==> src/rtl/adc_spi_if.sv <==
// Serial ADC link between the polling host (master) and the ADC responder (slave).
interface adc_spi_if;
    logic ad_clk;
    logic cs_n;
    logic din;
    logic dout;
    logic dout_oe;

    modport master (output ad_clk, output cs_n, output din, input dout, input dout_oe);
    modport slave  (input ad_clk, input cs_n, input din, output dout, output dout_oe);
endinterface

==> src/rtl/adc_spi_responder.sv <==
// MCP3008-style ADC responder: decodes start/SGL/D2..D0 from the host and shifts a
// null bit plus the DATA_W-bit result out MSB first, all on the oversampling clk.
module adc_spi_responder #(
    parameter int unsigned DATA_W      = 10,
    parameter int unsigned NUM_CH      = 8,
    parameter int unsigned SYNC_STAGES = 2
) (
    input  logic                     clk,
    input  logic                     rst,
    adc_spi_if.slave                 spi,
    input  logic [NUM_CH*DATA_W-1:0] ch_data,
    output logic [2:0]               sel_ch,
    output logic                     sgl,
    output logic                     conv_strobe,
    output logic                     frame_done,
    output logic                     frame_abort
);

    localparam int unsigned CNT_W = $clog2(DATA_W + 1);

    typedef enum logic [2:0] {IDLE, WAIT_START, CMD, NULLB, DATA, DONE} state_t;

    logic [SYNC_STAGES-1:0] ak_sync, cs_sync, din_sync;
    logic                   ak_q;
    logic                   ak_s, cs_act, din_s, rise, fall;

    state_t            state_q, state_n;
    logic [CNT_W-1:0]  cnt_q, cnt_n;
    logic [2:0]        cmd_q, cmd_n;
    logic [DATA_W-1:0] sr_q, sr_n;
    logic              dout_q, dout_n, oe_q, oe_n;
    logic [2:0]        sel_n;
    logic              sgl_n, strobe_n, done_n, abort_n;

    logic [DATA_W-1:0] ch [NUM_CH];
    logic [2:0]        idx;
    logic [DATA_W:0]   diff;
    logic [DATA_W-1:0] result;

    // Synchronizers for the host-domain inputs; cs_n idles deasserted
    always_ff @(posedge clk or posedge rst) begin
        if (rst) begin
            ak_sync  <= '0;
            cs_sync  <= '1;
            din_sync <= '0;
            ak_q     <= 1'b0;
        end else begin
            ak_sync  <= (ak_sync << 1)  | SYNC_STAGES'(spi.ad_clk);
            cs_sync  <= (cs_sync << 1)  | SYNC_STAGES'(spi.cs_n);
            din_sync <= (din_sync << 1) | SYNC_STAGES'(spi.din);
            ak_q     <= ak_sync[SYNC_STAGES-1];
        end
    end

    assign ak_s   = ak_sync[SYNC_STAGES-1];
    assign cs_act = ~cs_sync[SYNC_STAGES-1];
    assign din_s  = din_sync[SYNC_STAGES-1];
    assign rise   = ak_s & ~ak_q & cs_act;
    assign fall   = ~ak_s & ak_q & cs_act;

    always_ff @(posedge clk or posedge rst) begin
        if (rst) begin
            state_q     <= IDLE;
            cnt_q       <= '0;
            cmd_q       <= '0;
            sr_q        <= '0;
            dout_q      <= 1'b0;
            oe_q        <= 1'b0;
            sel_ch      <= '0;
            sgl         <= 1'b0;
            conv_strobe <= 1'b0;
            frame_done  <= 1'b0;
            frame_abort <= 1'b0;
        end else begin
            state_q     <= state_n;
            cnt_q       <= cnt_n;
            cmd_q       <= cmd_n;
            sr_q        <= sr_n;
            dout_q      <= dout_n;
            oe_q        <= oe_n;
            sel_ch      <= sel_n;
            sgl         <= sgl_n;
            conv_strobe <= strobe_n;
            frame_done  <= done_n;
            frame_abort <= abort_n;
        end
    end

    always_comb begin
        for (int k = 0; k < int'(NUM_CH); k++) ch[k] = ch_data[k*DATA_W +: DATA_W];
    end

    // Result for the command completed by the current din sample (valid on the D0 edge)
    always_comb begin
        idx    = {cmd_q[1:0], din_s};
        diff   = {1'b0, ch[idx]} - {1'b0, ch[idx ^ 3'd1]};
        result = cmd_q[2] ? ch[idx] : (diff[DATA_W] ? '0 : diff[DATA_W-1:0]);
    end

    always_comb begin
        state_n  = state_q;
        cnt_n    = cnt_q;
        cmd_n    = cmd_q;
        sr_n     = sr_q;
        dout_n   = dout_q;
        oe_n     = oe_q;
        sel_n    = sel_ch;
        sgl_n    = sgl;
        strobe_n = 1'b0;
        done_n   = 1'b0;
        abort_n  = 1'b0;
        if (!cs_act && (state_q == CMD || state_q == NULLB || state_q == DATA)) begin
            abort_n = 1'b1;
            dout_n  = 1'b0;
            oe_n    = 1'b0;
            state_n = IDLE;
        end else begin
            unique case (state_q)
                IDLE: if (cs_act) state_n = WAIT_START;
                WAIT_START: begin
                    if (!cs_act) state_n = IDLE;
                    else if (rise && din_s) begin
                        state_n = CMD;
                        cnt_n   = '0;
                    end
                end
                CMD: if (rise) begin
                    if (cnt_q == CNT_W'(3)) begin
                        sel_n    = idx;
                        sgl_n    = cmd_q[2];
                        sr_n     = result;
                        strobe_n = 1'b1;
                        cnt_n    = '0;
                        state_n  = NULLB;
                    end else begin
                        cmd_n = {cmd_q[1:0], din_s};
                        cnt_n = cnt_q + CNT_W'(1);
                    end
                end
                NULLB: if (fall) begin
                    dout_n  = 1'b0;
                    oe_n    = 1'b1;
                    state_n = DATA;
                end
                DATA: if (fall) begin
                    if (cnt_q == CNT_W'(DATA_W)) begin
                        dout_n  = 1'b0;
                        oe_n    = 1'b0;
                        done_n  = 1'b1;
                        state_n = DONE;
                    end else begin
                        dout_n = sr_q[DATA_W-1];
                        sr_n   = sr_q << 1;
                        cnt_n  = cnt_q + CNT_W'(1);
                    end
                end
                DONE: if (!cs_act) state_n = IDLE;
                default: state_n = IDLE;
            endcase
        end
    end

    assign spi.dout    = dout_q;
    assign spi.dout_oe = oe_q;

endmodule

==> src/flat_wrapper.sv <==
// flat-port wrapper written by rule: the top's interface ports become plain ports
module adc_spi_responder_flat 
#(
    parameter int unsigned DATA_W      = 10,
    parameter int unsigned NUM_CH      = 8,
    parameter int unsigned SYNC_STAGES = 2
)
  (clk, rst, ch_data, sel_ch, sgl, conv_strobe, frame_done, frame_abort, spi_ad_clk, spi_cs_n, spi_din, spi_dout, spi_dout_oe);
  adc_spi_if spi_i ();
  input  logic clk;
  input  logic rst;
  input  logic [NUM_CH*DATA_W-1:0] ch_data;
  output logic [2:0] sel_ch;
  output logic sgl;
  output logic conv_strobe;
  output logic frame_done;
  output logic frame_abort;
  input wire logic [$bits(spi_i.ad_clk)-1:0] spi_ad_clk;
  input wire logic [$bits(spi_i.cs_n)-1:0] spi_cs_n;
  input wire logic [$bits(spi_i.din)-1:0] spi_din;
  output wire logic [$bits(spi_i.dout)-1:0] spi_dout;
  output wire logic [$bits(spi_i.dout_oe)-1:0] spi_dout_oe;
  assign spi_i.ad_clk = spi_ad_clk;
  assign spi_i.cs_n = spi_cs_n;
  assign spi_i.din = spi_din;
  assign spi_dout = spi_i.dout;
  assign spi_dout_oe = spi_i.dout_oe;
  adc_spi_responder #(.DATA_W(DATA_W), .NUM_CH(NUM_CH), .SYNC_STAGES(SYNC_STAGES)) u_core (.clk(clk), .rst(rst), .spi(spi_i), .ch_data(ch_data), .sel_ch(sel_ch), .sgl(sgl), .conv_strobe(conv_strobe), .frame_done(frame_done), .frame_abort(frame_abort));
endmodule
==> config.mk <==
export PLATFORM = asap7
export DESIGN_NAME = adc_spi_responder_flat
export DESIGN_NICKNAME = d
export VERILOG_FILES = /design/src/rtl/adc_spi_if.sv /design/src/rtl/adc_spi_responder.sv /design/src/flat_wrapper.sv
export SDC_FILE = /design/constraint.sdc
export NUM_CORES = 1
export LEC_CHECK = 0
export ABC_AREA = 1
export BUFFER_PORTS_ARGS = -buffer_cell BUFx2_ASAP7_75t_R
export CAP_MARGIN = 20
export CELL_PAD_IN_SITES_DETAIL_PLACEMENT = 1
export CELL_PAD_IN_SITES_GLOBAL_PLACEMENT = 1
export CORE_ASPECT_RATIO = 0.5
export CORE_MARGIN = 2
export CORE_UTILIZATION = 41
export CORNER = WC
export CTS_CLUSTER_SIZE = 24
export DETAILED_ROUTE_END_ITERATION = 6
export GPL_TIMING_DRIVEN = 0
export HOLD_SLACK_MARGIN = 8.0
export PLACE_DENSITY_LB_ADDON = 0.15
export RECOVER_POWER = 100
export SYNTH_ARGS = -nofsm -noshare
export SYNTH_HDL_FRONTEND = slang
export SYNTH_SLANG_ARGS = --single-unit
==> constraint.sdc <==
# times in ps, capacitances in fF
create_clock -name clk -period 700 [get_ports clk]
set_input_delay 70 -clock clk [delete_from_list [all_inputs] [get_ports clk]]
set_output_delay 70 -clock clk [all_outputs]
set_load 5 [all_outputs]
# Word-level counts from Yosys, hierarchy flattened

Cells that the tools add are included.

Input bits: 85
Memory bits (writable): 0
Register bits: 36
Latch bits: 0
Logic and storage cells: 120
Memories: 0
Memory bits (read-only): 0

Shifts and indexed selects: 0
Multiplexer cells: 50
$mul: 0
Divide/modulo/power cells: 0
$add $sub $neg: 2
Bitwise operators: 15
Eq/ne operators: 21
$lt $le $gt $ge: 2
Reductions and logical operators: 15

Operators with widths:

| kind                                                                   | count |
|---|---|
| 10-bit two-way mux                                                     | 10 |
| 10-bit binary-select mux with 3-bit select                             | 2 |
| 3-bit two-way mux                                                      | 10 |
| 4-bit two-way mux                                                      | 6 |
| 10-bit case mux with 2 select lines                                    | 1 |
| 3-bit case mux with 6 select lines                                     | 1 |
| 1-bit two-way mux                                                      | 17 |
| 4-bit case mux with 3 select lines                                     | 1 |
| 4-bit AND reduction                                                    | 3 |
| 10-bit by 10-bit subtractor with 11-bit output                         | 1 |
| 3-bit by 2-bit != test with 1-bit output (second input constant)       | 3 |
| 3-bit != test (second input constant)                                  | 3 |
| 4-bit greater-or-equal comparator (second input constant)              | 2 |
| 3-bit inverter with 4-bit output                                       | 2 |
| 8-bit AND reduction                                                    | 1 |
| 7-bit AND reduction                                                    | 1 |
| 3-bit by 2-bit equality test with 1-bit output (second input constant) | 2 |
| 3-bit equality test (second input constant)                            | 2 |
| 2-bit by 1-bit != test with 1-bit output (second input constant)       | 3 |
| 2-bit != test (second input constant)                                  | 3 |
| 1-bit inverter                                                         | 6 |
| 2-bit by 1-bit OR with 2-bit output                                    | 3 |
| 6-bit AND reduction                                                    | 1 |
| 3-bit nonzero test                                                     | 2 |
| 13 further kinds                                                       | 19 |

# Longest topological paths before layout

Gate-level depths: netlist of run 1.

Depth after elaboration: 11
Gate-level depth with buffers: 18
Depth with buffers taken out: 15

# Worst setup path after synthesis of run 1

Ideal clock, no wire load.

Path type: register to register
Start: register u_core.din_sync[1]
End: register u_core.sr_q[9]
Cell stages (with the launch flop): 18
Buffers on the path: 2
Arrival time: 668.0 ps
Data required time: 662.6 ps
Setup time: 37.4 ps
Slack: -5.4 ps
Cell sequence: DFFASRHQNx1 > INVx4 > BUFx4f > BUFx3 > NOR2x1 > OAI21x1 > NOR2x1 > NOR2x1 > INVx1 > FAx1 > INVx1 > AOI21x1 > OAI21x1 > OAI21x1 > NAND2x1 > AOI21x1 > AOI21x1 > OAI21x1

Longest elaborated chain between the ends: 11
Elaborated cells between the ends (all ways): 15

RTL lines:

| item                                                   | line                     | RTL |
|---|---|---|
| start: declaration                                     | adc_spi_responder.sv:23  | `logic [SYNC_STAGES-1:0] ak_sync, cs_sync, din_sync;` |
| start signal: assignment                               | adc_spi_responder.sv:50  | `din_sync <= (din_sync << 1) \| SYNC_STAGES'(spi.din);` |
| 1-bit inverter (no line)                               | n/a                      |  |
| 3-bit inverter with 4-bit output (not written as such) | adc_spi_responder.sv:96  | `diff = {1'b0, ch[idx]} - {1'b0, ch[idx ^ 3'd1]};` |
| 10-bit binary-select mux with 3-bit select             | adc_spi_responder.sv:96  |  |
| 10-bit two-way mux (not written as such) (2 in series) | adc_spi_responder.sv:96  |  |
| 10-bit by 10-bit subtractor with 11-bit output         | adc_spi_responder.sv:96  |  |
| 10-bit two-way mux                                     | adc_spi_responder.sv:97  | `result = cmd_q[2] ? ch[idx] : (diff[DATA_W] ? '0 : diff[DATA_W-1:0]);` |
| 10-bit two-way mux (*)                                 | adc_spi_responder.sv:97  |  |
| 10-bit two-way mux (*)                                 | adc_spi_responder.sv:128 | `if (cnt_q == CNT_W'(3)) begin` |
| 10-bit two-way mux (*)                                 | adc_spi_responder.sv:127 | `CMD: if (rise) begin` |
| 10-bit case mux with 2 select lines (*)                | adc_spi_responder.sv:118 | `unique case (state_q)` |
| end signal: assignment                                 | adc_spi_responder.sv:78  | `sr_q <= sr_n;` |
| end: declaration                                       | adc_spi_responder.sv:30  | `logic [DATA_W-1:0] sr_q, sr_n;` |

Every way passes the cells marked *; elsewhere a longest branch is shown, timed or not. The select of a mux whose other input is x is not followed.
A chain may end at the register's enable or synchronous reset.

# Worst setup path after layout of run 1

Start: register u_core.din_sync[1]
End: register u_core.sr_q[1]

Same word-level chain as after synthesis.

==> reports/metrics.cfg, run 1 <==
[critical_path]
critical_path_class = reg2reg
timing.rr.start = u_core.din_sync[1]$_DFF_PP0_
r2r-end = u_core.sr_q[1]$_DFFE_PP0P_
crit_fanout = 19
crit_required_ps = 753
cp.arrival_ps = 724
r2r_cells = 17
crit_path_end_kind = flop
crit_path_start_kind = flop
r2r_slack_ps = 28

[place]
dp_hpwl_um = 1550
dp_cells = 803
gp_congestion = 0.557
port-buffer-count = 93

[clocking]
clockBufferDepth = 2
cts_buffers = 5
clkSinkCount = 36
cts_tree = built
clockRootBuffer = BUFx4
clk_latency_ps = 81
path_clk_slew_ps = 37
htree_levels = 2

[timing]
slew_headroom_pct = 30.0
slew_viol_final = 0
post-route-period-util_pct = 96.0
setup_viol = 0
period_minus_slack_ps = 672
rsz0062_at_grt = no
fmax_ghz = 1.49
worst_pin_slew_ps = 224
report.final.hold_viol_count = 0
clock_skew_ps = 6.13

[routing]
vias_per_cell = 6.91
drc = 0
vias = 5664
drtPass1Iterations = 3
postRouteAntennaNets = 0
routedWlPerCell_um = 2.23
wl_um = 1830
drt_iter0_markers = 30

[synth]
synth_flop_cell = DFFASRHQNx1
ys_seq_elements = 36
yosysSeqAreaShare_pct = 19.3
synth_top_area_share_pct = 21.0
synth_common_cells = NOR2x1 (131), OAI21x1 (127), INVx1 (67)
yosysTopAreaCell = OAI21x1
yosysMostFrequentCell = NOR2x1
synth.area.top_cells = OAI21x1 (21%), DFFASRHQNx1 (19%), NOR2x1 (16%)
ys_types = 34
synth_warnings = 1
syn-cell-area_um2 = 70.6
async_flop_share_pct = 100
syn-instance-count = 608
postSynthAreaPerCell_um2 = 0.116

[die]
core_um2 = 165
die_y_um = 13.3
initial_utilization_pct = 42.9
io_pins = 94
rows = 33
dieWidth_um = 22.6
die_area_um2 = 299

[worst_hold_path]
whs_endpoint = u_core.ak_sync[0]$_DFF_PP0_
hold_depth = 3
hp-class = in2reg
min-delay-start = spi_ad_clk

[finish]
area_growth_pct = 16.8
drive_above_1_share_pct = 26.1
final_util_pct = 50.1
n_antenna_cell = 0
nets = 839
final_cells = 820

[power]
p_per_area_nw_per_um2 = 7920
vdd.ir_drop.worst_mv = 2.18
power.leakage_uw = 0.863

[global_route]
first_global_vias = 5621
grt_usage_pct = 7.41
grt_overflow = 0
grt_max_degree = 21
grt_pass1_wl_um = 2920

[run_status]
status = completed

[run]
drv_cap = 0

## timing repair
item,in CTS,in global routing
pin swaps,2,5
endpoints found under the setup margin,10,9
cloned,0,0
hold buffers,3,3
gates resized for setup,4,2
hold endpoints to repair,3,3
setup buffers,4,5
## cells in the final DEF, fill, tap and decap left out, types with 2 or more instances in the layout
cell / n
AND3x1: 13
XNOR2x2: 4
AOI21x1: 45
OR2x2: 2
NOR2x2: 6
BUFx12f: 9
AND2x2: 9
BUFx4f: 2
TIEHIx1: 36
BUFx4: 5
INVx5: 2
AOI211x1: 2
DFFASRHQNx1: 36
OA21x2: 12
OAI21x1: 127
BUFx6f: 9
AO21x1: 50
BUFx3: 6
NOR2x1: 130
INVx1: 67
OAI22x1: 14
XOR2x2: 10
OR3x1: 4
INVx2: 2
NAND2x1: 28
BUFx2: 113
## kinds of logic after synthesis
family / Yosys count / share of synthesized area (%)
other: 1 / 0.0620
and+or+nand+nor: 195 / 24.7
xor gates and xnor gates: 15 / 3.43
DFF: 36 / 19.3
adders and majority gates: 2 / 0.475
AOI/OAI and AO/OA: 251 / 40.0
buffers and inverters: 108 / 12.0
## final cells by class
class | instances | area, um2
fill | 1269 | 82.2
multi-input combinational | 463 | 48.4
sequential | 36 | 13.6
timing repair buffer | 109 | 8.11
buffer | 31 | 4.68
inverter | 71 | 3.25
tap | 66 | 1.92
tie | 36 | 1.57
clock buffer | 5 | 0.510
clock inverter | 3 | 0.277
## per-layer routing
layer / wire [um] / share of wire (%) / vias up / track usage [%]
M7: 0 / 0 / - / 0
M1: - / - / 2258 / -
M5: 82 / 4.5 / 0 / 2.07
M3: 863 / 47 / 202 / 14.8
M4: 136 / 7.4 / 70 / 2.32
M2: 749 / 41 / 3134 / 16.8
M6: 0 / 0 / 0 / 0
## registers in the layout, summed over array words and instances (netlist names)
register            count
u_core.sr_q            10
u_core.cnt_q            4
u_core.cmd_q            3
u_core.sel_ch           3
u_core.state_q          3
u_core.ak_sync          2
u_core.cs_sync          2
u_core.din_sync         2
u_core.ak_q             1
u_core.conv_strobe      1
u_core.frame_abort      1
u_core.frame_done       1
u_core.sgl              1
u_core.spi.dout         1
u_core.spi.dout_oe      1
## worst max-delay path by stage
stage / start / end / cells after the start
after floorplan: u_core.din_sync[1]$_DFF_PP0_ / u_core.sr_q[9]$_DFFE_PP0P_ / 17
after global placement: u_core.din_sync[1]$_DFF_PP0_ / u_core.sr_q[9]$_DFFE_PP0P_ / 17
after detailed placement: u_core.din_sync[1]$_DFF_PP0_ / u_core.sr_q[9]$_DFFE_PP0P_ / 17
after CTS: u_core.din_sync[1]$_DFF_PP0_ / u_core.sr_q[1]$_DFFE_PP0P_ / 19
after global routing: u_core.cmd_q[0]$_DFFE_PP0P_ / u_core.sr_q[9]$_DFFE_PP0P_ / 18
final: u_core.din_sync[1]$_DFF_PP0_ / u_core.sr_q[1]$_DFFE_PP0P_ / 17
## stage by stage
step | TNS [ps] | hold slack [ps] | worst slack, ps | power (uW) | area, um2
4_1_cts | 0 | 8.05 | 1.36 | 650 | 82.3
6_report | 0 | 36.2 | 28.1 | 652 | 82.4
3_5_place_dp | -691 | 68.2 | -85.6 | 612 | 81.1
2_1_floorplan | 0 | 51.1 | 1.04 | 545 | 72.1
3_3_place_gp | -682 | 68.1 | -84.7 | 606 | 80.8
5_1_grt | 0 | 33.5 | 1.35 | 687 | 82.4
## power by group
part / switching, uW / internal (uW) / total [uW]
clock network: 17.8 / 12.0 / 29.9
logic: 318 / 236 / 554
registers: 10.2 / 58.0 / 68.3
## worst max-delay path, cell delays in order (launching register included)
cell and delay (ps):
DFFASRHQNx1 97, BUFx6f 39, BUFx12f 33, BUFx6f 43, OAI21x1 33, NOR2x1 23, OAI22x1 35, INVx1 31
FAx1 38, INVx1 29, AOI21x1 31, OAI21x1 29, OAI21x1 33, NAND2x1 25, AOI21x1 29, BUFx3 39
AOI21x1 17, OAI21x1 20
Power figures use the tool's default switching activity.
==> inputs of run 2 (changes only) <==
Settings changed: BUFFER_PORTS_ARGS -buffer_cell BUFx2_ASAP7_75t_R to default, CORE_UTILIZATION 41 to 45, DONT_BUFFER_PORTS from default to 1, SLEW_MARGIN from default to 0.
==> reports/metrics.cfg, run 2 (synthesized netlist as in run 1, its figures left out) <==
[run_status]
status = completed

[finish]
nets = 749
largest_reg_flops = 10
top_register = u_core.sr_q
final_cells = 728
final_common_cell = NOR2x1
drive_above_1_share_pct = 16.1
fillers = 1128
multi_input_area_um2 = 48.4
n_antenna_cell = 0
area_growth_pct = 7.75
regArea_um2 = 13.6
most-common-layout-cells = NOR2x1 (130), OAI21x1 (127), INVx1 (67), AO21x1 (50), AOI21x1 (45)
largestRegisters = u_core.sr_q: 10 flops, u_core.cnt_q: 4 flops

[clocking]
clkSinkCount = 36
cts_buffers = 5
clockRootBuffer = BUFx4
clk_latency_ps = 81
cts_tree = built
htree_levels = 2
path_clk_slew_ps = 36
clockBufferDepth = 2

[critical_path]
crit_cells = 18
crit_required_ps = 752
crit_path_end = u_core.sr_q[1]$_DFFE_PP0P_
critPathBufInv = 5
crit_fanout = 10
critical_path.top_delay_family = buffers and inverters
slowest_stage = DFFASRHQNx1
max_stage_delay_ps = 98
crit_path_start_kind = flop
crit_path_end_kind = flop
r2r_slack_ps = 24
timing.rr.start = u_core.din_sync[1]$_DFF_PP0_
r2r_cells = 18
cp.arrival_ps = 728
r2r-end = u_core.sr_q[1]$_DFFE_PP0P_
critical_path_class = reg2reg
cp-startpoint = u_core.din_sync[1]$_DFF_PP0_
cp_cell_sequence = BUFx6f -> INVx5 -> BUFx3 -> NOR2x1 -> NOR2x1 -> NOR2x1 -> NOR2x2 -> NOR2x2 -> FAx1 -> INVx1 -> AOI21x1 -> OAI21x1 -> OAI21x1 -> NAND2x1 -> AOI21x1 -> BUFx3 -> AOI21x1 -> OAI21x1

[routing]
routedWlPerCell_um = 2.47
vias_per_cell = 7.30
drt_iter0_markers = 58
postRouteAntennaNets = 0
vias = 5318
drc = 0
wl_um = 1800
drtPass1Iterations = 4

[worst_hold_path]
hp-class = in2reg
min-delay-start = spi_ad_clk

[place]
port-buffer-count = 0
dp_cells = 708
post-place-ws_ps = -90.5
gp_congestion = 0.566
dp_hpwl_um = 1490

[timing]
report.final.hold_viol_count = 0
finalWorstSetupSlack_ps = 23.6
slew_viol_final = 0
setup_viol = 0
clock_skew_ps = 6.58
slew_headroom_pct = 19.6
fmax_ghz = 1.48
worst_pin_slew_ps = 257
period_minus_slack_ps = 676
setup-tns-final_ps = 0
post-route-period-util_pct = 96.6

[power]
vdd.ir_drop.worst_mv = 2.46
power.leakage_uw = 0.776
fin_total_pwr_uw = 651
p_per_area_nw_per_um2 = 8560

[die]
io_pins = 94
rows = 32
die_area_um2 = 279
die_y_um = 12.9
dieWidth_um = 21.7
core_um2 = 152
initial_utilization_pct = 46.4

[global_route]
grt_overflow = 0
first_global_vias = 5159
grt_usage_pct = 7.69
grt_pass1_wl_um = 2760
grt_max_degree = 21

[run]
drv_cap = 0

## run 2: cell types whose count changed in the layout (fill, tap and decap cells not counted)
| cell | change |
|---|---|
| BUFx10 | +1 |
| BUFx2 | -90 |
| BUFx4f | -1 |
| BUFx6f | +1 |
| BUFx8 | +1 |
| INVx3 | -1 |
| INVx4 | -1 |
## run 2: worst min path at each step
| stage | end | slack, ps | cells past startpoint |
|---|---|---|---|
| global placement | u_core.ak_sync[0]$_DFF_PP0_ | 51 | 0 |
| floorplan | u_core.ak_sync[0]$_DFF_PP0_ | 51 | 0 |
| finish | u_core.ak_sync[0]$_DFF_PP0_ | 11 | 2 |
| global route | u_core.din_sync[0]$_DFF_PP0_ | 8 | 2 |
| CTS | u_core.cs_sync[0]$_DFF_PP1_ | 10 | 2 |
| detailed placement | u_core.cs_sync[0]$_DFF_PP1_ | 51 | 0 |
## run 2: metal layers
layer | GRT usage, % | routed length [um] | vias to the layer above
M4 | 3.46 | 186 | 81
M3 | 14.7 | 797 | 239
M5 | 2.89 | 117 | 0
M1 | - | - | 2078
M2 | 16.5 | 698 | 2920
M7 | 0 | 0 | -
M6 | 0 | 0 | 0
## run 2: area by class of cell
| cell class | instances | share of cell area, % |
|---|---|---|
| Inverter | 71 | 4.28 |
| Tie cell | 36 | 2.07 |
| Multi-Input combinational cell | 463 | 63.7 |
| Timing Repair Buffer | 19 | 2.03 |
| Buffer | 31 | 6.19 |
| Clock buffer | 7 | 1.17 |
| Tap cell | 64 | 2.45 |
| Sequential cell | 36 | 18.0 |
| Clock inverter | 1 | 0.153 |
## run 2: what timing repair did
item / in CTS / in global routing
gates resized for setup: 4 / 2
setup buffers: 4 / 6
endpoints found under the hold margin: 22 / 1
setup endpoints to repair: 10 / 9
hold buffers: 7 / 1
pin swaps: 2 / 6
## run 2: power by group
| group | internal, uW | leakage [uW] | switching, uW |
|---|---|---|---|
| sequential | 58.0 | 0.0769 | 10.4 |
| clock | 19.4 | 0.0179 | 16.9 |
| combinational | 231 | 0.681 | 314 |
## run 2: per-stage QoR
step	area (um2)	utilization, %	hold slack (ps)
final	76.0	50.0	11.2
after global routing	76.0	50.0	8.01
after CTS	75.9	49.9	10.2
after detailed placement	74.2	48.8	51.2
after global placement	74.0	48.6	51.2
after floorplan	72.1	-	51.1
==> inputs of run 3 (changes only) <==
Clock period 700 ps to 730 ps, I/O delays scaled along.
==> reports/metrics.cfg, run 3 (synthesized netlist as in run 1, its figures left out) <==
[routing]
postRouteAntennaNets = 0
vias = 5328
drtPass1Iterations = 4
wl_um = 1760
drt_iter0_markers = 42
routedWlPerCell_um = 2.41
drc = 0
vias_per_cell = 7.27

[clocking]
htree_levels = 2
cts_tree = built
cts_buffers = 5
clk_latency_ps = 82
clockBufferDepth = 2
path_clk_slew_ps = 38
clkSinkCount = 36
clockRootBuffer = BUFx4

[power]
power.leakage_uw = 0.778
internal_power_uw = 289
switching_share_pct = 53.0
combPwrFrac_pct = 84.2
p_per_area_nw_per_um2 = 8060
p_sw_uw = 327
seqPwrFrac_pct = 10.6
clkPwrFrac_pct = 5.3
vdd.ir_drop.worst_mv = 2.02

[finish]
fillers = 1123
drive_above_1_share_pct = 16.7
n_antenna_cell = 0
nets = 754
top_register = u_core.sr_q
most-common-layout-cells = NOR2x1 (130), OAI21x1 (127), INVx1 (67), AO21x1 (50), AOI21x1 (45)
final_cells = 733
largest_reg_flops = 10
final_common_cell = NOR2x1
largestRegisters = u_core.sr_q: 10 flops, u_core.cnt_q: 4 flops
area_growth_pct = 8.43

[critical_path]
cp-startpoint = u_core.din_sync[1]$_DFF_PP0_
r2r_cells = 18
max_stage_delay_ps = 113
crit_fanout = 10
crit_path_end_kind = flop
crit_path_frequent_cell = OAI21x1
cp_cell_sequence = BUFx3 -> BUFx12f -> BUFx12f -> BUFx6f -> OAI21x1 -> NOR2x1 -> OAI22x1 -> NOR2x2 -> FAx1 -> INVx1 -> AOI21x1 -> OAI21x1 -> OAI21x1 -> NAND2x1 -> AOI21x1 -> BUFx2 -> AOI21x1 -> OAI21x1
timing.rr.start = u_core.din_sync[1]$_DFF_PP0_
r2r-end = u_core.sr_q[9]$_DFFE_PP0P_
cp.arrival_ps = 755
slowest_stage = DFFASRHQNx1
crit_path_start_kind = flop
r2r_slack_ps = 34
critical_path_class = reg2reg
crit_required_ps = 789

[die]
rows = 32
dieWidth_um = 21.7
io_pins = 94
die_y_um = 12.9
die_area_um2 = 279
core_um2 = 152
initial_utilization_pct = 46.4

[timing]
worst_pin_slew_ps = 116
post-route-period-util_pct = 95.4
setup_viol = 0
period_minus_slack_ps = 696
slew_viol_final = 0
report.final.hold_viol_count = 0
slew_headroom_pct = 63.9
setup-tns-final_ps = 0
clock_skew_ps = 6.79
fmax_ghz = 1.44
finalWorstSetupSlack_ps = 33.5

[global_route]
grt_max_degree = 20
grt_overflow = 0
gr-usage-m4_pct = 3.94
first_global_vias = 5203
use_m2_pct = 16.3
grt_usage_pct = 7.70
busiest_layer = M2
grt_pass1_wl_um = 2790
m3_usage_pct = 14.9

[place]
post-place-ws_ps = -64.5
dp_cells = 709
port-buffer-count = 0
dp_hpwl_um = 1480
gp_congestion = 0.567

[run]
drv_cap = 0

[run_status]
status = completed

[worst_hold_path]
whs_endpoint = u_core.ak_sync[0]$_DFF_PP0_
hp-class = in2reg
min-delay-start = spi_ad_clk
hold_depth = 2

==> run 3: cell count changes in the layout (fill, tap and decap cells not counted), sizes merged <==
| cell | change |
|---|---|
| CKINVDC | +1 |
| BUF | +4 |
==> run 3: worst max path at each step <==
| stage | slack, ps | endpoint |
|---|---|---|
| after floorplan | 25 | u_core.sr_q[9]$_DFFE_PP0P_ |
| after global placement | -63 | u_core.sr_q[9]$_DFFE_PP0P_ |
| after detailed placement | -64 | u_core.sr_q[9]$_DFFE_PP0P_ |
| after CTS | 0.04 | u_core.sr_q[1]$_DFFE_PP0P_ |
| after global routing | -2 | u_core.sr_q[9]$_DFFE_PP0P_ |
| final | 34 | u_core.sr_q[9]$_DFFE_PP0P_ |
==> run 3: final cells by class <==
cell class	instances	area (um2)	share of cell area (%)
Multi-Input combinational cell	463	48.4	63.3
Clock inverter	2	0.408	0.534
Inverter	71	3.24	4.23
Clock buffer	6	0.714	0.934
Tie cell	36	1.57	2.06
Sequential cell	36	13.6	17.8
Tap cell	64	1.87	2.44
Timing Repair Buffer	21	1.57	2.06
Buffer	34	5.06	6.61
==> run 3: power by group through the flow <==
stage	sequential, uW	clock [uW]	combinational (uW)
CTS	65.3	32.9	516
finish	65.2	32.4	519
floorplan	64.9	0	457
global placement	66.4	0	504
global route	66.1	34.4	549
detailed placement	66.4	0	509
==> run 3: what timing repair did <==
| item | CTS | global route |
|---|---|---|
| gates resized for setup | 0 | 4 |
| setup buffers | 4 | 5 |
| pin swaps | 1 | 3 |
| setup endpoints to repair | 9 | 9 |
| hold endpoints to repair | 13 | 2 |
| hold buffers | 8 | 2 |
==> run 3: per-layer routing <==
metal	vias to the layer above	share of wire, %	routed length [um]
M7	-	0	0
M6	0	0	0
M5	0	5.8	102
M4	74	11	189
M3	218	45	788
M2	2948	39	683
M1	2088	-	-
==> run 3: worst max-delay path: cells and delay by family (launching register included) <==
kind / cells / cell delay, ps
buffers and inverters: 6 / 219
DFF: 1 / 113
adders and majority gates: 1 / 34
and+or+nand+nor: 3 / 79
AOI/OAI and AO/OA: 8 / 218
==> run 3: per-stage QoR <==
| stage | utilization, % | hold slack [ps] | total power (uW) | area, um2 |
|---|---|---|---|---|
| 2_1_floorplan | - | 54.1 | 522 | 72.1 |
| 3_3_place_gp | 48.6 | 54.2 | 571 | 73.9 |
| 3_5_place_dp | 48.8 | 54.2 | 575 | 74.3 |
| 4_1_cts | 50.1 | 11.0 | 615 | 76.2 |
| 5_1_grt | 50.3 | 8.60 | 650 | 76.5 |
| 6_report | 50.3 | 12.8 | 617 | 76.5 |
